## src/rtl/mem_arbiter.sv

```systemverilog
// CPU/DMA arbiter for the shared unified memory of the multi-cycle core.
// Fixed CPU priority, DMA anti-starvation override, hung-access timeout.
module mem_arbiter #(
  parameter int ADDR_W   = 32,
  parameter int DATA_W   = 32,
  parameter int MAX_WAIT = 4,
  parameter int TIMEOUT  = 16
) (
  input  logic              clk,
  input  logic              rst,
  input  logic              cpu_req,
  input  logic              cpu_we,
  input  logic [ADDR_W-1:0] cpu_addr,
  input  logic [DATA_W-1:0] cpu_wdata,
  output logic              cpu_done,
  output logic              cpu_err,
  output logic [DATA_W-1:0] cpu_rdata,
  output logic              cpu_stall,
  input  logic              dma_req,
  input  logic              dma_we,
  input  logic [ADDR_W-1:0] dma_addr,
  input  logic [DATA_W-1:0] dma_wdata,
  output logic              dma_done,
  output logic              dma_err,
  output logic [DATA_W-1:0] dma_rdata,
  output logic              mem_rd,
  output logic              mem_wr,
  output logic [ADDR_W-1:0] mem_addr,
  output logic [DATA_W-1:0] mem_wdata,
  input  logic [DATA_W-1:0] mem_rdata,
  input  logic              mem_ready
);

  localparam int WW = $clog2(MAX_WAIT + 1);
  localparam int TW = $clog2(TIMEOUT);

  typedef enum logic [1:0] {
    IDLE,
    CPU_ACC,
    DMA_ACC
  } state_t;

  state_t          state, state_nx;
  logic [WW-1:0]   wait_cnt;
  logic [TW-1:0]   tmo_cnt;
  logic            we_lat;
  logic            cpu_elig, dma_elig, dma_win;
  logic            grant_cpu, grant_dma;
  logic            acc, tmo_hit;

  assign acc       = (state != IDLE);
  assign mem_rd    = acc & ~we_lat;
  assign mem_wr    = acc & we_lat;
  assign cpu_stall = cpu_req & ~cpu_done;
  assign tmo_hit   = (tmo_cnt == TW'(TIMEOUT - 1));

  // A port whose done/err is showing this cycle may not be re-granted yet
  assign cpu_elig = cpu_req & ~cpu_done & ~cpu_err;
  assign dma_elig = dma_req & ~dma_done & ~dma_err;
  assign dma_win  = dma_elig &
                    (~cpu_elig | (wait_cnt >= WW'(MAX_WAIT)));

  always_comb begin
    state_nx  = state;
    grant_cpu = 1'b0;
    grant_dma = 1'b0;
    unique case (state)
      IDLE: begin
        unique case (1'b1)
          dma_win: begin
            grant_dma = 1'b1;
            state_nx  = DMA_ACC;
          end
          cpu_elig: begin
            grant_cpu = 1'b1;
            state_nx  = CPU_ACC;
          end
          default: state_nx = IDLE;
        endcase
      end
      CPU_ACC, DMA_ACC: begin
        if (mem_ready || tmo_hit)
          state_nx = IDLE;
      end
      default: state_nx = IDLE;
    endcase
  end

  always_ff @(posedge clk or negedge rst) begin
    if (!rst) begin
      state     <= IDLE;
      we_lat    <= 1'b0;
      mem_addr  <= '0;
      mem_wdata <= '0;
    end else begin
      state <= state_nx;
      if (grant_dma) begin
        we_lat    <= dma_we;
        mem_addr  <= dma_addr;
        mem_wdata <= dma_wdata;
      end else if (grant_cpu) begin
        we_lat    <= cpu_we;
        mem_addr  <= cpu_addr;
        mem_wdata <= cpu_wdata;
      end
    end
  end

  always_ff @(posedge clk or negedge rst) begin
    if (!rst) begin
      tmo_cnt  <= '0;
      wait_cnt <= '0;
    end else begin
      if (acc && !mem_ready && !tmo_hit)
        tmo_cnt <= tmo_cnt + TW'(1);
      else
        tmo_cnt <= '0;
      if (!dma_req || grant_dma)
        wait_cnt <= '0;
      else if (state != DMA_ACC && wait_cnt != WW'(MAX_WAIT))
        wait_cnt <= wait_cnt + WW'(1);
    end
  end

  // mem_ready on the limit cycle still counts as success
  always_ff @(posedge clk or negedge rst) begin
    if (!rst) begin
      cpu_done  <= 1'b0;
      cpu_err   <= 1'b0;
      dma_done  <= 1'b0;
      dma_err   <= 1'b0;
      cpu_rdata <= '0;
      dma_rdata <= '0;
    end else begin
      cpu_done <= (state == CPU_ACC) & mem_ready;
      cpu_err  <= (state == CPU_ACC) & ~mem_ready & tmo_hit;
      dma_done <= (state == DMA_ACC) & mem_ready;
      dma_err  <= (state == DMA_ACC) & ~mem_ready & tmo_hit;
      if (state == CPU_ACC && mem_ready && !we_lat)
        cpu_rdata <= mem_rdata;
      if (state == DMA_ACC && mem_ready && !we_lat)
        dma_rdata <= mem_rdata;
    end
  end

endmodule
```

## config.mk

```make
export PLATFORM = ihp-sg13g2
export DESIGN_NAME = mem_arbiter
export DESIGN_NICKNAME = d
export VERILOG_FILES = /design/src/rtl/mem_arbiter.sv
export SDC_FILE = /design/constraint.sdc
export NUM_CORES = 1
export LEC_CHECK = 0
export BUFFER_PORTS_ARGS = -buffer_cell sg13g2_buf_2
export CORE_ASPECT_RATIO = 2
export CORE_UTILIZATION = 52
export CTS_CLUSTER_DIAMETER = 150
export DETAILED_ROUTE_END_ITERATION = 8
export HOLD_SLACK_MARGIN = 0.15
export PLACE_DENSITY = 0.95
export SYNTH_ARGS = -nofsm -noshare
export SYNTH_HDL_FRONTEND = slang
export SYNTH_SLANG_ARGS = --single-unit
```

## constraint.sdc

```tcl
create_clock -name clk -period 2.9 [get_ports clk]
set_input_delay 0.58 -clock clk [delete_from_list [all_inputs] [get_ports clk]]
set_output_delay 0.58 -clock clk [all_outputs]
set_load 0.01 [all_outputs]
```

---- Word level (Yosys, flattened, before mapping) ----
Index checks and enable logic that the tools add are counted.
storage, ports and cells
  flip-flop bits (word level) ............. 142
  logic and storage cells ................. 76
cells by class
  add/subtract/negate cells ............... 2
  $lt $le $gt $ge ......................... 1
  equal/unequal tests ..................... 6
  mux-type cells .......................... 16
  bitwise gates (word level) .............. 21
  reductions and logical operators ........ 18
operator list
  kind                                                                    number
  32-bit 2-to-1 mux                                                       4
  1-bit AND                                                               13
  2-bit one-hot mux with 2 select lines                                   2
  1-bit logical AND                                                       7
  1-bit inverter                                                          7
  1-bit 2-to-1 mux                                                        6
  3-bit 2-to-1 mux                                                        2
  2-bit nonzero test                                                      3
  4-bit by 1-bit adder with 4-bit output (second input constant)          1
  4-bit equality test (second input constant)                             1
  1-bit zero test                                                         4
  4-bit 2-to-1 mux                                                        1
  2-bit != test (second input constant)                                   2
  3-bit by 1-bit adder with 3-bit output (second input constant)          1
  3-bit >= comparator (second input constant)                             1
  3-bit != test (second input constant)                                   1
  2-bit by 1-bit equality test with 1-bit output (second input constant)  1
  2-bit equality test (second input constant)                             1
  2-bit zero test                                                         1
  1-bit logical OR                                                        2
  2-bit 2-to-1 mux                                                        1
  2-bit OR reduction                                                      1
  1-bit OR                                                                1

---- Longest topological paths before layout ----
Gate-level depths: netlist of run 1.
  depth in word-level cells ............... 10
  gate-level depth with buffers ........... 8
  gate-level depth less buffers ........... 4

---- Worst setup path after synthesis of run 1 ----
No wires, ideal clock.
  path type ............................... input to register
  from .................................... input port cpu_req
  to ...................................... register mem_addr[0]
  setup time .............................. 0.135 ns
  arrival time ............................ 1.243 ns
  setup slack ............................. 1.522 ns
  cell stages on the path ................. 7
  cells stage by stage .................... nand2b_1 nor4_2 and2_1 buf_2 buf_8 buf_2 a221oi_1
between the ends
  word-level cells in the longest chain between the ends .. 8
  elaborated cells on any way between the ends .. 11
  classes of those cells .................. mux: 5; bitwise: 5; reduce/logical: 1
ends and longest elaborated chain
  element                                                         RTL line  source
  start, declared                                                 11        input logic cpu_req,
  1-bit AND * (2 in a row)                                        58        assign cpu_elig = cpu_req & ~cpu_done & ~cpu_err;
  1-bit inverter                                                  61        (~cpu_elig | (wait_cnt >= WW'(MAX_WAIT)));
  1-bit OR                                                        61
  1-bit AND                                                       60        assign dma_win = dma_elig &
  1-bit 2-to-1 mux                                                69        unique case (1'b1)
  1-bit 2-to-1 mux                                                67        unique case (state)
  32-bit 2-to-1 mux / 2-bit nonzero test (equally long branches)  -
  end signal, assigned                                            99        mem_addr <= dma_addr;
  end signal, assigned                                            103       mem_addr <= cpu_addr;
  end, declared                                                   28        output logic [ADDR_W-1:0] mem_addr,
Mark *: on every way between the ends. The rest lies on a longest branch, timed or not.
A chain may end at the register's enable or synchronous reset.

---- Final worst setup path of run 1 ----
  from .................................... input port cpu_req
  to ...................................... register mem_wdata[29]
between the ends
  word-level cells in the longest chain between the ends .. 8
  elaborated cells on any way between the ends .. 11
  classes of those cells .................. mux: 5; bitwise: 5; reduce/logical: 1
ends and longest elaborated chain
  element                                                         RTL line  source
  1-bit AND * (2 in a row)                                        58
  1-bit inverter                                                  61
  1-bit OR                                                        61
  1-bit AND                                                       60
  1-bit 2-to-1 mux                                                69
  1-bit 2-to-1 mux                                                67
  32-bit 2-to-1 mux / 2-bit nonzero test (equally long branches)  -
  end signal, assigned                                            100       mem_wdata <= dma_wdata;
  end signal, assigned                                            104       mem_wdata <= cpu_wdata;
  end, declared                                                   29        output logic [DATA_W-1:0] mem_wdata,
Marked as above.

==> results of run 1 <==
## state kept, by name (all words and copies together) (netlist names)
signal     count
cpu_done       1
cpu_err        1
cpu_rdata     32
dma_done       1
dma_err        1
dma_rdata     32
mem_addr      32
mem_wdata     32
state          2
tmo_cnt        4
wait_cnt       3
we_lat         1
## worst max-delay path, stage by stage
cell      delay, ns
buf_2          0.05
nand2b_1       0.12
nor4_2         0.30
and2_1         0.28
buf_1          0.18
buf_1          0.19
buf_1          0.19
a221oi_1       0.13
## cells by family after synthesis
| family | count (synthesis) | synth area share, % |
|---|---|---|
| AOI/OAI and AO/OA | 69 | 8.72 |
| and+or+nand+nor | 103 | 8.39 |
| buffers and inverters | 173 | 10.2 |
| xor gates and xnor gates | 4 | 0.517 |
| muxes | 64 | 10.3 |
| DFF | 142 | 61.9 |
## layout by cell type, fill, tap and decap left out
master,instances
buf_4,1
buf_1,68
a21oi_1,2
nand2_1,3
o21ai_1,2
inv_1,148
nand4_1,1
nor2b_1,3
mux2_1,64
and2_1,1
nor3_1,70
nor3_2,1
a221oi_1,65
nand3_1,4
nor4_2,1
nand3b_1,1
buf_2,302
and3_1,1
buf_16,16
xnor2_1,1
or2_1,2
xor2_1,3
dfrbpq_1,142
nand2b_1,3
nor2_1,10
buf_8,33
nor2_2,2
## cell type report
type                            count  area, um2
Sequential cell                   142       6960
Fill cell                         802       5510
Timing Repair Buffer              371       3250
Multi-Input combinational cell    240       3140
Clock buffer                       49       1500
Inverter                          134        729
Clock inverter                     14       76.2
## power breakdown
part,internal [mW],switching [mW]
logic,1.02,1.09
registers,3.85,0.348
clock network,1.65,0.728
total,6.52,2.17
## final timing paths
path / start / endpoint / slack (ns)
max: cpu_req / mem_wdata[29]$_DFFE_PN0P_ / 1.12
min: tmo_cnt[3]$_DFF_PN0_ / tmo_cnt[3]$_DFF_PN0_ / 0.30
max reg2reg: cpu_done$_DFF_PN0_ / mem_wdata[29]$_DFFE_PN0P_ / 1.17
min reg2reg: tmo_cnt[3]$_DFF_PN0_ / tmo_cnt[3]$_DFF_PN0_ / 0.30
max in group asynchronous: rst / mem_wdata[20]$_DFFE_PN0P_ / 1.64
min in group asynchronous: rst / cpu_rdata[22]$_DFFE_PN0P_ / 0.48
## through the flow
stage          hold WS [ns]  instance area (um2)  setup slack (ns)  power [mW]
6_report              0.297                15700              1.12        8.69
3_5_place_dp          0.288                14100             0.820        6.27
4_1_cts               0.295                15700              1.17        8.69
3_3_place_gp          0.282                14100             0.937        6.15
5_1_grt               0.309                15700              1.04        9.01
2_1_floorplan         0.266                11200              1.52        5.19
## per-layer routing
metal   track usage, %  part of all wire (%)  up-vias
Metal4           0.995                   6.0        0
Metal1               -                     -     2786
Metal2            34.8                    53     2775
Metal3            17.8                    41      297
Metal5               0                     0        -
==> results.cfg, run 1 <==
[clock_tree]
cts-root-buf = buf_8
cts_num_sinks = 142
cts_tree = done
cts.clk_slew.worst_paths_ns = 0.03
clock_path_buffers = 3
post-cts-setup-buffer-count = 0
post_cts_resized = 0
clk_latency_ns = 0.37
htree_levels = 5
cts_hold_buf = 0
cts_buffers = 49

[layout]
antenna_cells = 0
post-route-util_pct = 74.0
layout.cells.non_filler = 950
nNetsFinal = 1105
drive_gt1_share_pct = 37.5
area_growth_syn_to_layout_pct = 39.3

[logic_synthesis]
synth_ff_type = dfrbpq_1
synthTopCellsByCount = 142 x dfrbpq_1, 134 x inv_1, 70 x nor3_1
avgSynthCellArea_um2 = 20.3
syn_inst = 555
synth.top_cell.area_share_pct = 61.9
ys_ff_latch = 142
yosysWarnings = 1
syn_area_um2 = 11200
yosysMostFrequentCell = dfrbpq_1
synth_fp_nets = 722
synthTopCellsByArea = dfrbpq_1 62%, mux2_1 10%, a221oi_1 8.4%, inv_1 6.5%, nor3_1 5.6%
synth_area_leader_cell = dfrbpq_1
ys_seq_area_share_pct = 61.9
ys_types = 26

[worst_hold_path]
hold_path.class = flop to flop
hold_depth = 2

[detailed_routing]
vias = 5858
wirelength_um = 31800
wl_metal3_um = 13100
wl_metal2_um = 16900
post_drt_via_cell_ratio = 6.17
drtAntennaViolNets = 0
drt-initial-drc-count = 569
drt-pass1-iter-count = 5
drcViolationCount = 0
wire_per_inst_um = 33.5
wl_metal4_um = 1900

[timing]
period_minus_slack_ns = 1.78
slew_headroom_pct = 81.4
min_period_over_period_pct = 61.5
fin_skew_ns = 0.00729
report.final.slew_viol_count = 0
tns_ns = 0
tightest_slew_ns = 0.466
drv_fanout = 1
fmax_mhz = 561
setup-violations-final = 0
finalHoldViolations = 0
rsz0062_at_grt = false

[global_route]
grt_max_degree = 17
grt_overflow = 0
antenna_found_initial = 0
track_usage_pct = 12.8
grt_pass1_wl_um = 47000
grt_pass1_vias = 5792

[floorplan]
core_um2 = 21200
fp-row-count = 54
die_x_um = 139
initial_core_util_pct = 53.1
chipHeight_um = 243
boundaryPins = 302
die_area_um2 = 33800
tap_cells = 0

[place]
io_buffers = 301
gp_congestion = 0.606
placedCellCount = 887
dp_hpwl_um = 24600

[power]
cellLeakagePower_nw = 495
cellPowerDensity_nw_per_um2 = 555
peakVddDrop_mv = 7.49

[run_status]
status = complete, but fails checks
violations = max-fanout violations

[critical_path]
reg2reg_depth = 7
cp_max_fo = 8
critPathLaunchType = input pin
arrival_ns = 2.01
critPathRequiredTime_ns = 3.12
path_class = input pin to flop
end_kind = flop

[flow_run]
max_cap_violations = 0
No activity file was read; power rests on OpenSTA's default activity.
==> inputs of run 2 (changes only) <==
ABC_AREA = 1   (was not set)
CORE_UTILIZATION = 50   (was 52)
PLACE_DENSITY = 0.92   (was 0.95)
clock period = 1.84 ns   (was 2.9 ns; I/O delays follow)
==> run 2 against run 1 <==
  * Total power up 67%
  * Largest cell class unchanged
  * Critical path type unchanged
  * Area after synthesis up 9.1%
  * Non-clock buffer count up 38
  * Final cell count up 22%
  * Hold slack worse by 0.12 ns
  * Largest power group unchanged
  * Combinational power up 96%
  * Wire length up 2.0%
  * Die area up 11%
  * The run still ends with max-fanout violations unresolved
  * Critical path depth up 4
==> results.cfg, run 2 <==
[floorplan]
core_um2 = 24200
die_area_um2 = 37400
fp-row-count = 58
chipHeight_um = 256
tap_cells = 0
boundaryPins = 302
die_x_um = 146
initial_core_util_pct = 50.7

[worst_hold_path]
holdCritStartpoint = cpu_wdata[17]
hold_path.class = input pin to flop

[timing]
min_period_over_period_pct = 89.6
setup-violations-final = 0
fin_skew_ns = 0.00969
rsz0062_at_grt = false
slew_headroom_pct = 84.3
drv_fanout = 1
tns_ns = 0
finalHoldViolations = 0
report.final.slew_viol_count = 0
tightest_slew_ns = 0.393
fmax_mhz = 607
period_minus_slack_ns = 1.65

[run_status]
violations = max-fanout violations
status = complete, but fails checks

[critical_path]
max_stage_delay_ns = 0.35
critPathLaunchType = input pin
arrival_ns = 1.89
critPathTopFamily = buffers and inverters
path_cells = dlygate4sd3_1, buf_2, inv_1, nor2_1, nand2_1, nor2b_1, nand2_1, buf_4, buf_1, nor2b_1, nor2_1, nand2_1
startpoint = dma_req
critPathRequiredTime_ns = 2.08
cp_max_fo = 8
cp_num_buf_inv = 5
end_kind = flop
r2r_start = state[1]$_DFFE_PN0P_
cpMaxStageDelayCell = dlygate4sd3_1
crit_top_cell = nand2_1
path_class = input pin to flop

[logic_synthesis]
synthTopCellsByCount = 142 x dfrbpq_1, 135 x nand2_1, 132 x nor2b_1
avgSynthCellArea_um2 = 16.9
synth.top_cell.area_share_pct = 56.7
syn_inst = 727
synthTopCellsByArea = dfrbpq_1 57%, nor2b_1 9.8%, nand2_1 8.0%, nand3_1 5.1%, o21ai_1 4.9%
synth_fp_nets = 894
yosysMostFrequentCell = dfrbpq_1
synth_area_leader_cell = dfrbpq_1
synth_ff_type = dfrbpq_1
ys_ff_latch = 142
ys_types = 18
yosysWarnings = 1
ys_seq_area_share_pct = 56.7
syn_area_um2 = 12300

[clock_tree]
cts-root-buf = buf_8
htree_levels = 5
clk_latency_ns = 0.37
cts_tree = done
post-cts-setup-buffer-count = 0
cts.clk_slew.worst_paths_ns = 0.03
cts_num_sinks = 142
cts_buffers = 49
clock_path_buffers = 3

[layout]
nNetsFinal = 1310
fillers = 1061
layout.cells.non_filler = 1155
drive_gt1_share_pct = 35.5
layout_common_cells = 313 x buf_2, 142 x dfrbpq_1, 135 x nand2_1, 132 x nor2b_1, 85 x buf_1
area_growth_syn_to_layout_pct = 36.5
layout_commonest_cell = buf_2
antenna_cells = 0

[detailed_routing]
drt-initial-drc-count = 456
drcViolationCount = 0
wirelength_um = 32500
wire_per_inst_um = 28.1
drtAntennaViolNets = 0
post_drt_via_cell_ratio = 5.63
drt-pass1-iter-count = 4
vias = 6500

[global_route]
metal3_usage_pct = 17.6
grt_max_degree = 17
antenna_found_initial = 0
top_usage_layer = Metal2
track_usage_pct = 11.5
grt_overflow = 0
grt_pass1_vias = 6361
use_metal4_pct = 0.433
grt_pass1_wl_um = 47500
grtUsagemetal2_pct = 29.6

[place]
io_buffers = 301
gp_congestion = 0.660
placedCellCount = 1089
dp_hpwl_um = 25100

[power]
peakVddDrop_mv = 9.62
cellPowerDensity_nw_per_um2 = 866
cellLeakagePower_nw = 624

[flow_run]
max_cap_violations = 0
[run 2: cell count changes after synthesis, sizes merged, moves of 2 or more]
cell,delta
a221oi,-65
buf,+5
inv,-90
mux2,-64
nand2,+135
nand3,+65
nor2,+70
nor2b,+129
nor3,-67
o21ai,+64
or2,-2
xor2,-3
[run 2: report_power, final]
part,internal [mW],total (mW),switching [mW]
combinational,1.93,4.13,2.20
sequential,6.13,6.62,0.491
clock,2.60,3.75,1.15
total,10.7,14.5,3.84
[run 2: metal layers]
layer / wire length (um) / part of all wire, %
Metal3: 14500 / 45
Metal5: 5 / 0.015
Metal4: 1350 / 4.1
Metal2: 16600 / 51
[run 2: final timing paths]
path / to / slack [ns] / depth (start not counted)
max: mem_wdata[6]$_DFFE_PN0P_ / 0.19 / 12
min: mem_wdata[17]$_DFFE_PN0P_ / 0.18 / 3
max reg2reg: mem_wdata[6]$_DFFE_PN0P_ / 0.40 / 8
min reg2reg: tmo_cnt[0]$_DFF_PN0_ / 0.27 / 1
max in group asynchronous: mem_wdata[31]$_DFFE_PN0P_ / 0.99 / 3
min in group asynchronous: cpu_rdata[4]$_DFFE_PN0P_ / 0.28 / 1
[run 2: kinds of logic after synthesis]
family,share of synthesized area (%)
AND/OR/NAND/NOR,29.6
buffers and inverters,8.54
flip-flops,56.7
XOR/XNOR,0.118
AO/OA/AOI/OAI,5.03
[run 2: area by class of cell]
type	instances	area [um2]	share of cell area (%)
flip-flops and latches	142	6960	41.6
clock buffers	49	1500	8.99
repair buffers	409	3700	22.1
multi-input cells	497	4260	25.5
clock inverters	14	76.2	0.455
inverters	44	240	1.43
[run 2: timing repair]
item | CTS | global route
endpoints found under the hold margin | 0 | 3
gates resized for setup | 0 | 0
hold buffers | 0 | 3
[run 2: per-stage QoR]
step / utilization (%) / setup WS, ns / instance area, um2 / hold slack, ns / power (mW)
4_1_cts: 68.9 / 0.413 / 16700 / 0.158 / 14.5
5_1_grt: 69.1 / 0.109 / 16700 / 0.151 / 15.1
6_report: 69.1 / 0.192 / 16700 / 0.177 / 14.5
3_5_place_dp: 62.4 / 0.213 / 15100 / 0.265 / 10.7
2_1_floorplan: - / 0.710 / 12300 / 0.246 / 9.12
3_3_place_gp: 62.4 / 0.243 / 15100 / 0.258 / 10.5
[run 2: worst register-to-register path: cells and delay by family (launching register included)]
| kind | cells | stage delay [ns] |
|---|---|---|
| buffers and inverters | 2 | 0.33 |
| AND/OR/NAND/NOR | 6 | 0.80 |
| flip-flops | 1 | 0.19 |
==> inputs of run 3 (changes only) <==
clock period = 1.82 ns   (was 1.84 ns; I/O delays follow)
==> run 3 against run 2 <==
  * Critical path depth is 4 lower
  * Count of clock-buffer cells in the layout stayed put
  * Total power is 0.11% lower
  * Final area is 1.1% lower
  * Sequential power is 0.8% higher
  * Sequential cell count stayed put
  * The run still ends with max-fanout violations unresolved
  * Clock skew is 0.0053 ns lower
  * Die area stayed put
==> results.cfg, run 3 (synthesis gave the netlist of run 2 again) <==
[run_status]
status = complete, but fails checks
violations = max-fanout violations

[critical_path]
critPathTopFamily = simple AND/OR/NAND/NOR gates
arrival_ns = 1.62
critPathRequiredTime_ns = 2.06
path_cells = nor2_2, nand3_1, nand2_2, buf_1, buf_1, nor2b_1, nor2_1, nand2_1
crit_cells = 8
critPathCapture = mem_wdata[12]$_DFFE_PN0P_
r2r_start = state[1]$_DFFE_PN0P_
reg2reg_depth = 8
cp_num_buf_inv = 2
r2r_setup_slack_ns = 0.44
critPathLaunchType = flop
startpoint = state[1]$_DFFE_PN0P_
crit_top_cell = buf_1
r2r_end = mem_wdata[12]$_DFFE_PN0P_
cpMaxStageDelayCell = dfrbpq_1
end_kind = flop
path_class = flop to flop
max_stage_delay_ns = 0.20
cp_max_fo = 8

[clock_tree]
cts_num_sinks = 142
clock_path_buffers = 3
cts_buffers = 49
cts-root-buf = buf_8
clk_latency_ns = 0.36
htree_levels = 5
cts.clk_slew.worst_paths_ns = 0.03
cts_tree = done
post_cts_resized = 0
post-cts-setup-buffer-count = 0

[floorplan]
fp-row-count = 58
initial_core_util_pct = 50.7
boundaryPins = 302
tap_cells = 0
chipHeight_um = 256
die_area_um2 = 37400
core_um2 = 24200
die_x_um = 146

[layout]
antenna_cells = 0
layout_common_cells = 307 x buf_2, 142 x dfrbpq_1, 135 x nand2_1, 132 x nor2b_1, 92 x buf_1
layout_commonest_cell = buf_2
seq_area_um2 = 6960
drive_gt1_share_pct = 34.7
area_growth_syn_to_layout_pct = 34.9
nNetsFinal = 1303
fillers = 1104
layout.cells.non_filler = 1148
multiInputGateArea_um2 = 4260

[power]
cellLeakagePower_nw = 623
cellPowerDensity_nw_per_um2 = 875
peakVddDrop_mv = 13.0

[timing]
finalHoldViolations = 0
setup_ws_ns = 0.442
tightest_slew_ns = 0.261
whs_ns = 0.177
fmax_mhz = 725
period_minus_slack_ns = 1.38
report.final.slew_viol_count = 0
tns_ns = 0
drv_fanout = 1
fin_skew_ns = 0.00437
setup-violations-final = 0
slew_headroom_pct = 89.6
min_period_over_period_pct = 75.7
rsz0062_at_grt = false

[detailed_routing]
wirelength_um = 31300
drt-initial-drc-count = 336
drt-pass1-iter-count = 5
wire_per_inst_um = 27.3
vias = 6268
drcViolationCount = 0
post_drt_via_cell_ratio = 5.46
drtAntennaViolNets = 0

[place]
placedCellCount = 1084
dp_slack_ns = 0.319
dp_hpwl_um = 25200
gp_congestion = 0.665
io_buffers = 301

[global_route]
grt_overflow = 0
antenna_found_initial = 0
track_usage_pct = 11.1
grt_pass1_wl_um = 46300
grt_pass1_vias = 6242
grt_max_degree = 17

[worst_hold_path]
hold_path.class = input pin to flop

[flow_run]
max_cap_violations = 0
[run 3: worst min path at each step]
stage | slack [ns] | from | cells past startpoint | to
floorplan | 0.25 | tmo_cnt[0]$_DFF_PN0_ | 1 | tmo_cnt[0]$_DFF_PN0_
global placement | 0.26 | tmo_cnt[0]$_DFF_PN0_ | 1 | tmo_cnt[0]$_DFF_PN0_
detailed placement | 0.26 | tmo_cnt[0]$_DFF_PN0_ | 1 | tmo_cnt[0]$_DFF_PN0_
CTS | 0.16 | cpu_wdata[23] | 3 | mem_wdata[23]$_DFFE_PN0P_
global route | 0.15 | cpu_addr[26] | 3 | mem_addr[26]$_DFFE_PN0P_
finish | 0.18 | cpu_wdata[18] | 3 | mem_wdata[18]$_DFFE_PN0P_
[run 3: area by class of cell]
class	instances	area share, %
clock buffer	49	9.09
clock inverter	14	0.461
inverter	44	1.45
multi-input combinational	497	25.8
sequential	142	42.0
timing repair buffer	402	21.2
[run 3: timing repair]
item,CTS,global route
hold buffers,0,1
endpoints found under the setup margin,0,0
hold endpoints to repair,0,1
[run 3: metrics by stage]
| step | instance area, um2 | util, % | total power [mW] |
|---|---|---|---|
| after global placement | 14900 | 61.8 | 10.5 |
| after CTS | 16500 | 68.3 | 14.5 |
| final | 16500 | 68.4 | 14.5 |
| after floorplan | 12300 | - | 9.22 |
| after global routing | 16500 | 68.4 | 15.1 |
| after detailed placement | 14900 | 61.8 | 10.7 |
[run 3: routing by layer]
layer | routed length [um] | vias to the layer above | GRT usage [%]
Metal5 | 60 | - | 0.0759
Metal4 | 1020 | 4 | 0.223
Metal3 | 13800 | 183 | 16.7
Metal2 | 16500 | 2846 | 29.2
Metal1 | - | 3235 | -
[run 3: worst register-to-register path: stages (launching register included)]
cell      delay [ns]
dfrbpq_1        0.20
nor2_2          0.13
nand3_1         0.18
nand2_2         0.12
buf_1           0.16
buf_1           0.20
nor2b_1         0.09
nor2_1          0.11
nand2_1         0.07
[run 3: power by group]
group	internal, mW	switching, mW
Combinational	1.85	2.20
Clock	2.62	1.14
Sequential	6.19	0.478
Total	10.7	3.81
